## src/rtl/alu_pkg.sv

```systemverilog
// Shared decode definitions: ALU operation codes, MIPS opcode/funct values,
// and the ID/EX control word with its bubble value.
package alu_pkg;

    typedef enum logic [3:0] {
        ALU_AND   = 4'd0,
        ALU_OR    = 4'd1,
        ALU_ADD   = 4'd2,
        ALU_SLL   = 4'd3,
        ALU_SRL   = 4'd4,
        ALU_EQ    = 4'd5,
        ALU_SUB   = 4'd6,
        ALU_SLT   = 4'd7,
        ALU_LUI   = 4'd8,
        ALU_LINK  = 4'd9,
        ALU_NOR   = 4'd12,
        ALU_XOR   = 4'd13,
        ALU_PASSA = 4'd14
    } alu_ctrl_e;

    localparam logic [5:0] OP_RTYPE = 6'h00;
    localparam logic [5:0] OP_J     = 6'h02;
    localparam logic [5:0] OP_JAL   = 6'h03;
    localparam logic [5:0] OP_BEQ   = 6'h04;
    localparam logic [5:0] OP_BNE   = 6'h05;
    localparam logic [5:0] OP_ADDI  = 6'h08;
    localparam logic [5:0] OP_ADDIU = 6'h09;
    localparam logic [5:0] OP_SLTI  = 6'h0A;
    localparam logic [5:0] OP_SLTIU = 6'h0B;
    localparam logic [5:0] OP_ANDI  = 6'h0C;
    localparam logic [5:0] OP_ORI   = 6'h0D;
    localparam logic [5:0] OP_XORI  = 6'h0E;
    localparam logic [5:0] OP_LUI   = 6'h0F;
    localparam logic [5:0] OP_LW    = 6'h23;
    localparam logic [5:0] OP_SW    = 6'h2B;

    localparam logic [5:0] FN_SLL  = 6'h00;
    localparam logic [5:0] FN_SRL  = 6'h02;
    localparam logic [5:0] FN_JR   = 6'h08;
    localparam logic [5:0] FN_ADD  = 6'h20;
    localparam logic [5:0] FN_ADDU = 6'h21;
    localparam logic [5:0] FN_SUB  = 6'h22;
    localparam logic [5:0] FN_SUBU = 6'h23;
    localparam logic [5:0] FN_AND  = 6'h24;
    localparam logic [5:0] FN_OR   = 6'h25;
    localparam logic [5:0] FN_XOR  = 6'h26;
    localparam logic [5:0] FN_NOR  = 6'h27;
    localparam logic [5:0] FN_SLT  = 6'h2A;
    localparam logic [5:0] FN_SLTU = 6'h2B;

    typedef struct packed {
        logic      valid;
        alu_ctrl_e alu_ctrl;
        logic      alu_src_imm;
        logic      reg_write;
        logic      illegal;
    } idex_ctrl_t;

    localparam idex_ctrl_t IDEX_BUBBLE = '{
        valid:       1'b0,
        alu_ctrl:    ALU_ADD,
        alu_src_imm: 1'b0,
        reg_write:   1'b0,
        illegal:     1'b0
    };

endpackage

```

## src/rtl/d_alu_ctrl_dec.sv

```systemverilog
// Combinational MIPS instruction decode into ID/EX control, immediate,
// shift amount and writeback destination.
module d_alu_ctrl_dec
    import alu_pkg::*;
#(
    parameter int DATA_W   = 32,
    parameter int REG_AW   = 5,
    parameter int LINK_REG = 31
) (
    input  logic [DATA_W-1:0] instr,
    output idex_ctrl_t        ctrl,
    output logic [4:0]        shamt,
    output logic [DATA_W-1:0] imm,
    output logic [REG_AW-1:0] dst
);

    logic [5:0]        op;
    logic [5:0]        funct;
    logic [REG_AW-1:0] rt;
    logic [REG_AW-1:0] rd;
    logic [DATA_W-1:0] imm_sext;
    logic [DATA_W-1:0] imm_zext;
    logic              unused_rs;

    assign op        = instr[31:26];
    assign funct     = instr[5:0];
    assign rt        = instr[16 +: REG_AW];
    assign rd        = instr[11 +: REG_AW];
    assign shamt     = instr[10:6];
    assign imm_sext  = {{(DATA_W-16){instr[15]}}, instr[15:0]};
    assign imm_zext  = {{(DATA_W-16){1'b0}}, instr[15:0]};
    assign unused_rs = ^instr[25:21];

    // Unknown encodings keep the ADD/no-write defaults and only raise illegal.
    always_comb begin
        ctrl       = IDEX_BUBBLE;
        ctrl.valid = 1'b1;
        imm        = imm_sext;
        dst        = rt;
        case (op)
            OP_RTYPE: begin
                dst            = rd;
                ctrl.reg_write = 1'b1;
                case (funct)
                    FN_ADD, FN_ADDU: ctrl.alu_ctrl = ALU_ADD;
                    FN_SUB, FN_SUBU: ctrl.alu_ctrl = ALU_SUB;
                    FN_AND:          ctrl.alu_ctrl = ALU_AND;
                    FN_OR:           ctrl.alu_ctrl = ALU_OR;
                    FN_XOR:          ctrl.alu_ctrl = ALU_XOR;
                    FN_NOR:          ctrl.alu_ctrl = ALU_NOR;
                    FN_SLT, FN_SLTU: ctrl.alu_ctrl = ALU_SLT;
                    FN_SLL:          ctrl.alu_ctrl = ALU_SLL;
                    FN_SRL:          ctrl.alu_ctrl = ALU_SRL;
                    FN_JR: begin
                        ctrl.alu_ctrl  = ALU_PASSA;
                        ctrl.reg_write = 1'b0;
                    end
                    default: begin
                        ctrl.illegal   = 1'b1;
                        ctrl.reg_write = 1'b0;
                    end
                endcase
            end
            OP_ADDI, OP_ADDIU, OP_SLTI, OP_SLTIU, OP_ANDI, OP_ORI, OP_XORI, OP_LUI, OP_LW: begin
                ctrl.alu_src_imm = 1'b1;
                ctrl.reg_write   = 1'b1;
                case (op)
                    OP_SLTI, OP_SLTIU: ctrl.alu_ctrl = ALU_SLT;
                    OP_ANDI: begin ctrl.alu_ctrl = ALU_AND; imm = imm_zext; end
                    OP_ORI:  begin ctrl.alu_ctrl = ALU_OR;  imm = imm_zext; end
                    OP_XORI: begin ctrl.alu_ctrl = ALU_XOR; imm = imm_zext; end
                    OP_LUI:  begin ctrl.alu_ctrl = ALU_LUI; imm = imm_zext; end
                    default: ctrl.alu_ctrl = ALU_ADD;
                endcase
            end
            OP_SW:  ctrl.alu_src_imm = 1'b1;
            OP_BEQ: ctrl.alu_ctrl    = ALU_SUB;
            OP_BNE: ctrl.alu_ctrl    = ALU_EQ;
            OP_J:   ctrl.alu_ctrl    = ALU_ADD;
            OP_JAL: begin
                ctrl.alu_ctrl  = ALU_LINK;
                ctrl.reg_write = 1'b1;
                dst            = REG_AW'(LINK_REG);
            end
            default: ctrl.illegal = 1'b1;
        endcase
    end

endmodule

```

## src/rtl/d_alu_decode.sv

```systemverilog
// ID/EX pipeline register around the ALU control decoder; one-cycle latency.
// Priority per edge: reset, then flush (bubble), then stall (hold), then load.
module d_alu_decode
    import alu_pkg::*;
#(
    parameter int DATA_W   = 32,
    parameter int REG_AW   = 5,
    parameter int LINK_REG = 31
) (
    input  logic              i_clk,
    input  logic              i_rst,
    input  logic [DATA_W-1:0] i_data_Instr,
    input  logic              i_con_Valid,
    input  logic              i_con_Stall,
    input  logic              i_con_Flush,
    output logic              o_con_Valid,
    output logic [3:0]        o_con_AluCtrl,
    output logic [4:0]        o_data_shamt,
    output logic [DATA_W-1:0] o_data_Imm,
    output logic              o_con_AluSrcImm,
    output logic              o_con_RegWrite,
    output logic [REG_AW-1:0] o_data_Dst,
    output logic              o_con_Illegal
);

    idex_ctrl_t        dec_ctrl;
    logic [4:0]        dec_shamt;
    logic [DATA_W-1:0] dec_imm;
    logic [REG_AW-1:0] dec_dst;

    idex_ctrl_t        ctrl_q;
    logic [4:0]        shamt_q;
    logic [DATA_W-1:0] imm_q;
    logic [REG_AW-1:0] dst_q;

    d_alu_ctrl_dec #(
        .DATA_W   (DATA_W),
        .REG_AW   (REG_AW),
        .LINK_REG (LINK_REG)
    ) u_dec (
        .instr (i_data_Instr),
        .ctrl  (dec_ctrl),
        .shamt (dec_shamt),
        .imm   (dec_imm),
        .dst   (dec_dst)
    );

    always_ff @(posedge i_clk) begin
        if (i_rst || i_con_Flush || (!i_con_Stall && !i_con_Valid)) begin
            ctrl_q  <= IDEX_BUBBLE;
            shamt_q <= '0;
            imm_q   <= '0;
            dst_q   <= '0;
        end else if (!i_con_Stall) begin
            ctrl_q  <= dec_ctrl;
            shamt_q <= dec_shamt;
            imm_q   <= dec_imm;
            dst_q   <= dec_dst;
        end
    end

    assign o_con_Valid     = ctrl_q.valid;
    assign o_con_AluCtrl   = ctrl_q.alu_ctrl;
    assign o_con_AluSrcImm = ctrl_q.alu_src_imm;
    assign o_con_RegWrite  = ctrl_q.reg_write;
    assign o_con_Illegal   = ctrl_q.illegal;
    assign o_data_shamt    = shamt_q;
    assign o_data_Imm      = imm_q;
    assign o_data_Dst      = dst_q;

endmodule

```

## config.mk

```make
export PLATFORM = asap7
export DESIGN_NAME = d_alu_decode
export DESIGN_NICKNAME = d
export VERILOG_FILES = /design/src/rtl/alu_pkg.sv /design/src/rtl/d_alu_ctrl_dec.sv /design/src/rtl/d_alu_decode.sv
export SDC_FILE = /design/constraint.sdc
export NUM_CORES = 1
export LEC_CHECK = 0
export BUFFER_PORTS_ARGS = -buffer_cell BUFx2_ASAP7_75t_R
export CORE_ASPECT_RATIO = 0.9
export CORE_MARGIN = 1
export CORE_UTILIZATION = 60
export CORNER = BC
export CTS_BUF_LIST = BUFx4_ASAP7_75t_R BUFx8_ASAP7_75t_R
export CTS_CLUSTER_DIAMETER = 8
export DETAILED_ROUTE_END_ITERATION = 12
export PLACE_DENSITY = 0.95
export SYNTH_ARGS = -nofsm -noshare
export SYNTH_HDL_FRONTEND = slang
export SYNTH_HIERARCHICAL = 1
export SYNTH_MINIMUM_KEEP_SIZE = 0
export SYNTH_SLANG_ARGS = --single-unit
export TNS_END_PERCENT = 20
```

## constraint.sdc

```tcl
# times in ps, capacitances in fF
create_clock -name i_clk -period 510 [get_ports i_clk]
set_input_delay 51 -clock i_clk [delete_from_list [all_inputs] [get_ports i_clk]]
set_output_delay 51 -clock i_clk [all_outputs]
set_load 3 [all_outputs]
```

==> summary.md, run 1 <==
| Metric | Value |
|---|---|
| Status | finished clean |
| Synth warn | 33 |
| Final min period | approximately 200 ps |
| Sequential area share after synthesis | around 33% |
| WL final | about 800 µm |
| Mean Syn Cell Area | 0.111 µm² |
| R2R Path End | o_data_Dst[0]$_SDFFE_PP0N_ |
| Synth Cell Area | 43.9 µm² |
| CP arrival | ~240 ps |
| Vias per inst | between 6 and 7 |
| Final net count | ~460 |
| Worst path slowest cell | INVx3 |
| I/O Buffers | 81 |
| CORE AREA | about 70 µm² |
| Starting Density | a little over three fifths |
| GRT Residual Overflow | 0 |
| Post-DP Area | roughly 46 µm² |
| Antenna Nets Post-Route | 0 |
| Design area | approximately 47 µm² |
| Power Total | between 0.2 and 0.3 mW |
| R2r startpoint | o_data_Dst[0]$_SDFFE_PP0N_ |
| Max Cap Viol | 0 |
| Largest net degree at the start of global routing | 53 |
| Final Cycle Share | about two fifths |
| Slew headroom | a little under a quarter |
| WP depth | 4 |
| Final Skew | 0 ps |
| Tot GR Track Use | 8.90% |
| Io pins | 87 |
| Hold_ws | around 32 ps |
| Post-synthesis xor/xnor area fraction | under 10% |
| Delay-heaviest family, CP | buffers and inverters |
| CTS tree | built |
| GP Congestion | approximately 0.53 |
| # rows | 29 |
| Post-CTS sizing | 0 |
| Share of layout cells above drive strength 1 | 51.1% |
| Setup TNS Final | 0 ps |
| Placed Instances | 472 |
| Worst slack, placed | roughly 270 ps |
| Non-filler cells, final | 479 |
| Critical-path cell list | BUFx2, INVx3, AND3x1, OA21x2 |
| DR pass1 iterations | 4 |
| Worst VDD drop | between 1.5 and 2 mV |
| Min-Delay Path Class | in2reg |
| Hpwl dp | slightly below 600 µm |
| Worst skew pair latency | about 42 ps |
| End of the critical path | o_data_Imm[16]$_SDFFE_PP0N_ |
| Tightest Pin Transition | about 250 ps |
| Clock sink count | 50 |
| Die Area | 111 µm² |
| Area Growth Syn to Fin | 7.37% |
| Simple-Gate Fraction of Synth Area | 28.3% |
| TritonCTS Buffers | 5 |
| Post-synthesis adder-cell area fraction | 0% |
| Main combinational cell family by area after synthesis | simple AND/OR/NAND/NOR gates |
| WL per Instance | between 1.5 and 2 µm |
| RSZ-0062 raised after global routing | false |
| Max-slew violation count | 0 |
| PD cells | 5940 nW/µm² |
| Flops & latches, synth | 50 |
| CP bufs+invs | 2 |
| Fraction of the mapped netlist area in compound gates | a little under 20% |
| Post-CTS Setup Inserts | 0 |
| Worst Path Max Fanout | 52 |
| Startpoint types | input pin |
| Die Ht | approximately 10 µm |
| Die width | around 11 µm |
| Worst setup margin | between 300 and 400 ps |
| Flop-to-flop setup slack | 423 ps |
| Vias | between 3000 and 4000 |
| Critical Path End Type | flop |
| H-tree levels | 2 |
| Mapped Nets | roughly 430 |
| Root Driver | BUFx4 |
| Vias in the first global route | 2887 |
| Post-synth cell types | 30 |
| Fin util | roughly two thirds |
| Maximum root-to-sink buffer count | 2 |
| Leak pwr | roughly 32 nW |
| CTS Hold Bufs | 0 |
| Slowest cell delay on critical path | about 66 ps |
| HP Start | i_data_Instr[9] |
| First-pass GRT wire length | between 1 and 1.5 mm |
| Fin. Hold Viols | 0 |
| Crit. Startpoint | i_con_Stall |
| Starting DRT DRC Count | 100 |
| DRC errors left | 0 |
| Final setup viols | 0 |
| Reg2reg path depth | 3 |
| Clk slew on worst S/H paths | ~20 ps |
| Setup Crit Path Kind | in2reg |
| Synthesized instance count | 397 |
| Fmax | around 5 GHz |
| Worst EP required | 545 ps |
| Antenna cells | 0 |
worst min-delay path, cell delays in order:
cell    delay [ps]
BUFx2           11
AND3x1          10
OA21x2          15
metal layers:
metal | vias up | routed length, µm | GRT usage (%)
M7 | - | 0 | 0
M6 | 0 | 0 | 0
M5 | 0 | 52 | 4.07
M4 | 58 | 65 | 2.63
M3 | 177 | 377 | 17.5
M2 | 1613 | 308 | 19.3
M1 | 1285 | - | -
power breakdown:
| part | switching (mW) | internal [mW] |
|---|---|---|
| logic | 0.0291 | 0.0238 |
| registers | 0.000772 | 0.150 |
| clock network | 0.0462 | 0.0296 |
synth_stat cells:
master    instances  area [µm²]
INVx1            61        2.67
BUFx2            59        4.30
AND2x2           57        4.99
AND3x1           54        4.72
OA21x2           53        5.41
DFFHQNx1         50        14.6
AO21x1            9       0.787
NAND2x1           6       0.525
NOR2x1            6       0.525
OR3x1             6       0.525
AO221x2           5       0.802
AOI21x1           4       0.467
AND4x1            3       0.306
OA211x2           3       0.350
AO221x1           2       0.292
AO22x1            2       0.262
BUFx6f            2       0.292
OR2x2             2       0.175
XNOR2x2           2       0.321
AND5x2            1       0.292
AO31x2            1       0.233
BUFx12f           1       0.262
BUFx3             1      0.0875
BUFx4f            1       0.117
INVx3             1      0.0729
OR4x1             1       0.102
OR5x1             1       0.117
OR5x2             1       0.131
TIEHIx1           1      0.0437
XOR2x2            1       0.160
logic make-up after synthesis:
group	Yosys count
XOR/XNOR	3
AND/OR/NAND/NOR	138
flip-flops	50
AO/OA/AOI/OAI	79
other	1
buffers and inverters	126
worst min-delay path by stage:
stage	to	slack (ps)	depth (start not counted)
2_1_floorplan	o_con_AluCtrl[1]$_SDFFE_PP1N_	47	2
3_3_place_gp	o_con_AluCtrl[1]$_SDFFE_PP1N_	48	2
3_5_place_dp	o_con_AluCtrl[1]$_SDFFE_PP1N_	48	2
4_1_cts	o_data_shamt[3]$_SDFFE_PP0N_	32	3
5_1_grt	o_data_shamt[3]$_SDFFE_PP0N_	31	3
6_report	o_data_shamt[3]$_SDFFE_PP0N_	32	3
cell type report:
cell class,count,area (µm²)
fillers,400,23.0
flip-flops and latches,50,14.6
clock inverters,1,0.0875
multi-input cells,220,21.5
repair buffers,81,5.90
well taps,58,1.69
tie cells,1,0.0437
clock buffers,6,0.612
inverters,62,2.74
state kept, by name, indices dropped and copies added (netlist names):
| signal | count |
|---|---|
| o_con_AluCtrl | 4 |
| o_con_AluSrcImm | 1 |
| o_con_Illegal | 1 |
| o_con_RegWrite | 1 |
| o_con_Valid | 1 |
| o_data_Dst | 5 |
| o_data_Imm | 32 |
| o_data_shamt | 5 |
cells in the final DEF (no fill, tap or decap):
cell type  Yosys  layout
DFFHQNx1      50      50
AO221x2        5       5
TIEHIx1        1       1
OR4x1          1       1
AO22x1         2       2
NAND2x1        6       6
AO21x1         9       9
NOR2x1         6       6
OR5x2          1       1
INVx4          0       1
XOR2x2         1       1
AO221x1        2       2
XNOR2x2        2       2
AND3x1        54      54
OR3x1          6       6
OR5x1          1       1
AO31x2         1       1
BUFx2         59      81
INVx1         61      61
AOI21x1        4       4
AND2x2        57      57
INVx3          1       1
OR2x2          2       2
OA21x2        53      53
AND5x2         1       1
OA211x2        3       3
BUFx4          0       6
AND4x1         3       3
(Power assumes the default switching activity.)
==> run 2, diff against run 1 <==
CORE_UTILIZATION = 56   (was 60)
PLACE_DENSITY = 0.91   (was 0.95)
clock period = 200 ps   (was 510 ps; I/O delays follow)
==> run 2 against run 1 <==
Count of clock-buffer cells in the layout shrank 1. Global-route usage shrank 0.40 points. Sequential power grew to 2.5 times the previous value. Die area grew 5.8%. Final cell count grew 1.7%. Hold slack lost 31 ps. Clock power grew 150%.
==> summary.md, run 2 (same netlist as run 1, synthesis figures left out) <==
| Metric | Value |
|---|---|
| Status | finished clean |
| Post-CTS sizing | 0 (unchanged) |
| WL final | 826 µm (+2.7%) |
| Critical Path End Type | flop |
| WL per Instance | 1.70 µm (+1.0%) |
| CTS tree | built |
| GRT Residual Overflow | 0 (unchanged) |
| Critical-path cell list | BUFx2, OR2x2, OR5x2, AOI21x1, OR3x1, NOR2x1, AO22x1, NAND2x1 |
| DRC errors left | 0 (unchanged) |
| Antenna cells | 0 (unchanged) |
| CORE AREA | 75.2 µm² (+7.2%) |
| Non-filler cells, final | 487 (+1.7%) |
| Worst EP required | 230 ps (-315 ps) |
| PD cells | 14900 nW/µm² (+150%) |
| Tot GR Track Use | 8.51% (-0.40 points) |
| Most frequent cells in the layout | BUFx2, INVx1, AND2x2 |
| Final min period | roughly 150 ps |
| Max Cap Viol | 0 (unchanged) |
| Antenna Nets Post-Route | 0 (unchanged) |
| Maximum root-to-sink buffer count | 2 (unchanged) |
| Max-slew violation count | 0 (unchanged) |
| Setup TNS Final | 0 ps (unchanged) |
| Vias in the first global route | 2903 (+0.55%) |
| Setup Crit Path Kind | in2reg |
| Fmax | 6.87 GHz |
| Final Skew | 0 ps (unchanged) |
| Largest net degree at the start of global routing | 52 (-1.9%) |
| Clk slew on worst S/H paths | 20 ps (about the same) |
| Worst VDD drop | 4.22 mV (+170%) |
| Hold_ws | 1.62 ps (-30.9 ps) |
| Clock sink count | 50 (unchanged) |
| CP arrival | 175 ps (-61 ps) |
| TritonCTS Buffers | 5 (unchanged) |
| Fin. Hold Viols | 0 (unchanged) |
| Root Driver | BUFx4 |
| Max reg flops | 32 (unchanged) |
| Starting DRT DRC Count | 112 (+12%) |
| Slew headroom | 64.7% (+42 points) |
| Starting Density | 58.4% (-4.2 points) |
| DR pass1 iterations | 2 (-2) |
| Most common cell after layout, fill and taps aside | BUFx2 |
| RSZ-0062 raised after global routing | false |
| Die Area | 118 µm² (+5.8%) |
| Final net count | 463 (+1.1%) |
| CTS Hold Bufs | 0 (unchanged) |
| Final Cycle Share | slightly above 70% |
| GP Congestion | 0.525 (about the same) |
| Post-CTS Setup Inserts | 0 (unchanged) |
| Power Total | 0.712 mW (+150%) |
| Leak pwr | 32.4 nW (+1.1%) |
| Die width | 11.3 µm (+2.9%) |
| # rows | 30 (+3.4%) |
| Slowest cell delay on critical path | 47 ps (-19 ps) |
| Worst path slowest cell | OR5x2 |
| Vias per inst | 6.52 (-0.26%) |
| Hpwl dp | 606 µm (+4.0%) |
| Final setup viols | 0 (unchanged) |
| Worst skew pair latency | 42 ps (about the same) |
| Min-Delay Path Class | in2reg |
| Tightest Pin Transition | 113 ps (-134 ps) |
| I/O Buffers | 81 (unchanged) |
| Post-DP Area | 47.0 µm² (+1.2%) |
| Share of layout cells above drive strength 1 | 51.8% (+0.69 points) |
| H-tree levels | 2 (unchanged) |
| First-pass GRT wire length | 1.32 mm (+0.76%) |
| Die Ht | 10.4 µm (+2.8%) |
| Design area | 47.7 µm² (+1.2%) |
| Worst Path Max Fanout | 6 (-88%) |
| Startpoint types | input pin |
| Placed Instances | 479 (+1.5%) |
| Area Growth Syn to Fin | 8.63% |
| Io pins | 87 (unchanged) |
| Vias | 3177 (+1.4%) |
run 2: worst paths after layout:
path / endpoint / start / slack [ps] / cells after the start
setup / recovery: o_con_AluCtrl[1]$_SDFFE_PP1N_ / i_data_Instr[30] / 54 / 8
hold / removal: o_data_Imm[9]$_SDFFE_PP0N_ / i_data_Instr[9] / 2 / 3
setup reg to reg: o_data_Imm[0]$_SDFFE_PP0N_ / o_data_Imm[0]$_SDFFE_PP0N_ / 115 / 3
hold reg to reg: o_con_AluCtrl[1]$_SDFFE_PP1N_ / o_con_AluCtrl[1]$_SDFFE_PP1N_ / 49 / 2
run 2: layout make-up:
| class | count | area (µm²) |
|---|---|---|
| fill | 445 | 27.5 |
| multi-input combinational | 220 | 21.5 |
| sequential | 50 | 14.6 |
| timing repair buffer | 86 | 6.40 |
| inverter | 62 | 2.74 |
| tap | 60 | 1.75 |
| clock buffer | 5 | 0.510 |
| clock inverter | 3 | 0.190 |
| tie | 1 | 0.0437 |
run 2: where the power goes:
| part | internal [mW] | switching, mW | total (mW) | leakage (nW) |
|---|---|---|---|---|
| combinational | 0.0617 | 0.0754 | 0.137 | 23.7 |
| clock | 0.0665 | 0.123 | 0.189 | 0.495 |
| sequential | 0.383 | 0.00200 | 0.385 | 8.19 |
run 2: worst max-delay path: cells and delay by family:
kind,cells,cell delay [ps]
compound gates,2,39
simple gates,5,98
buf+inv,1,17
run 2: stage by stage:
stage,worst slack [ps],util (%)
floorplan,26.8,-
CTS,56.8,63.4
global placement,12.1,62.5
global route,55.4,63.4
detailed placement,12.0,62.5
finish,54.4,63.4
run 2: metal layers:
| layer | track usage (%) | up-vias | routed length (µm) |
|---|---|---|---|
| M3 | 16.0 | 178 | 384 |
| M6 | 0 | 0 | 0 |
| M1 | - | 1296 | - |
| M2 | 19.6 | 1653 | 322 |
| M5 | 3.27 | 0 | 43 |
| M7 | 0 | - | 0 |
| M4 | 2.89 | 50 | 75 |
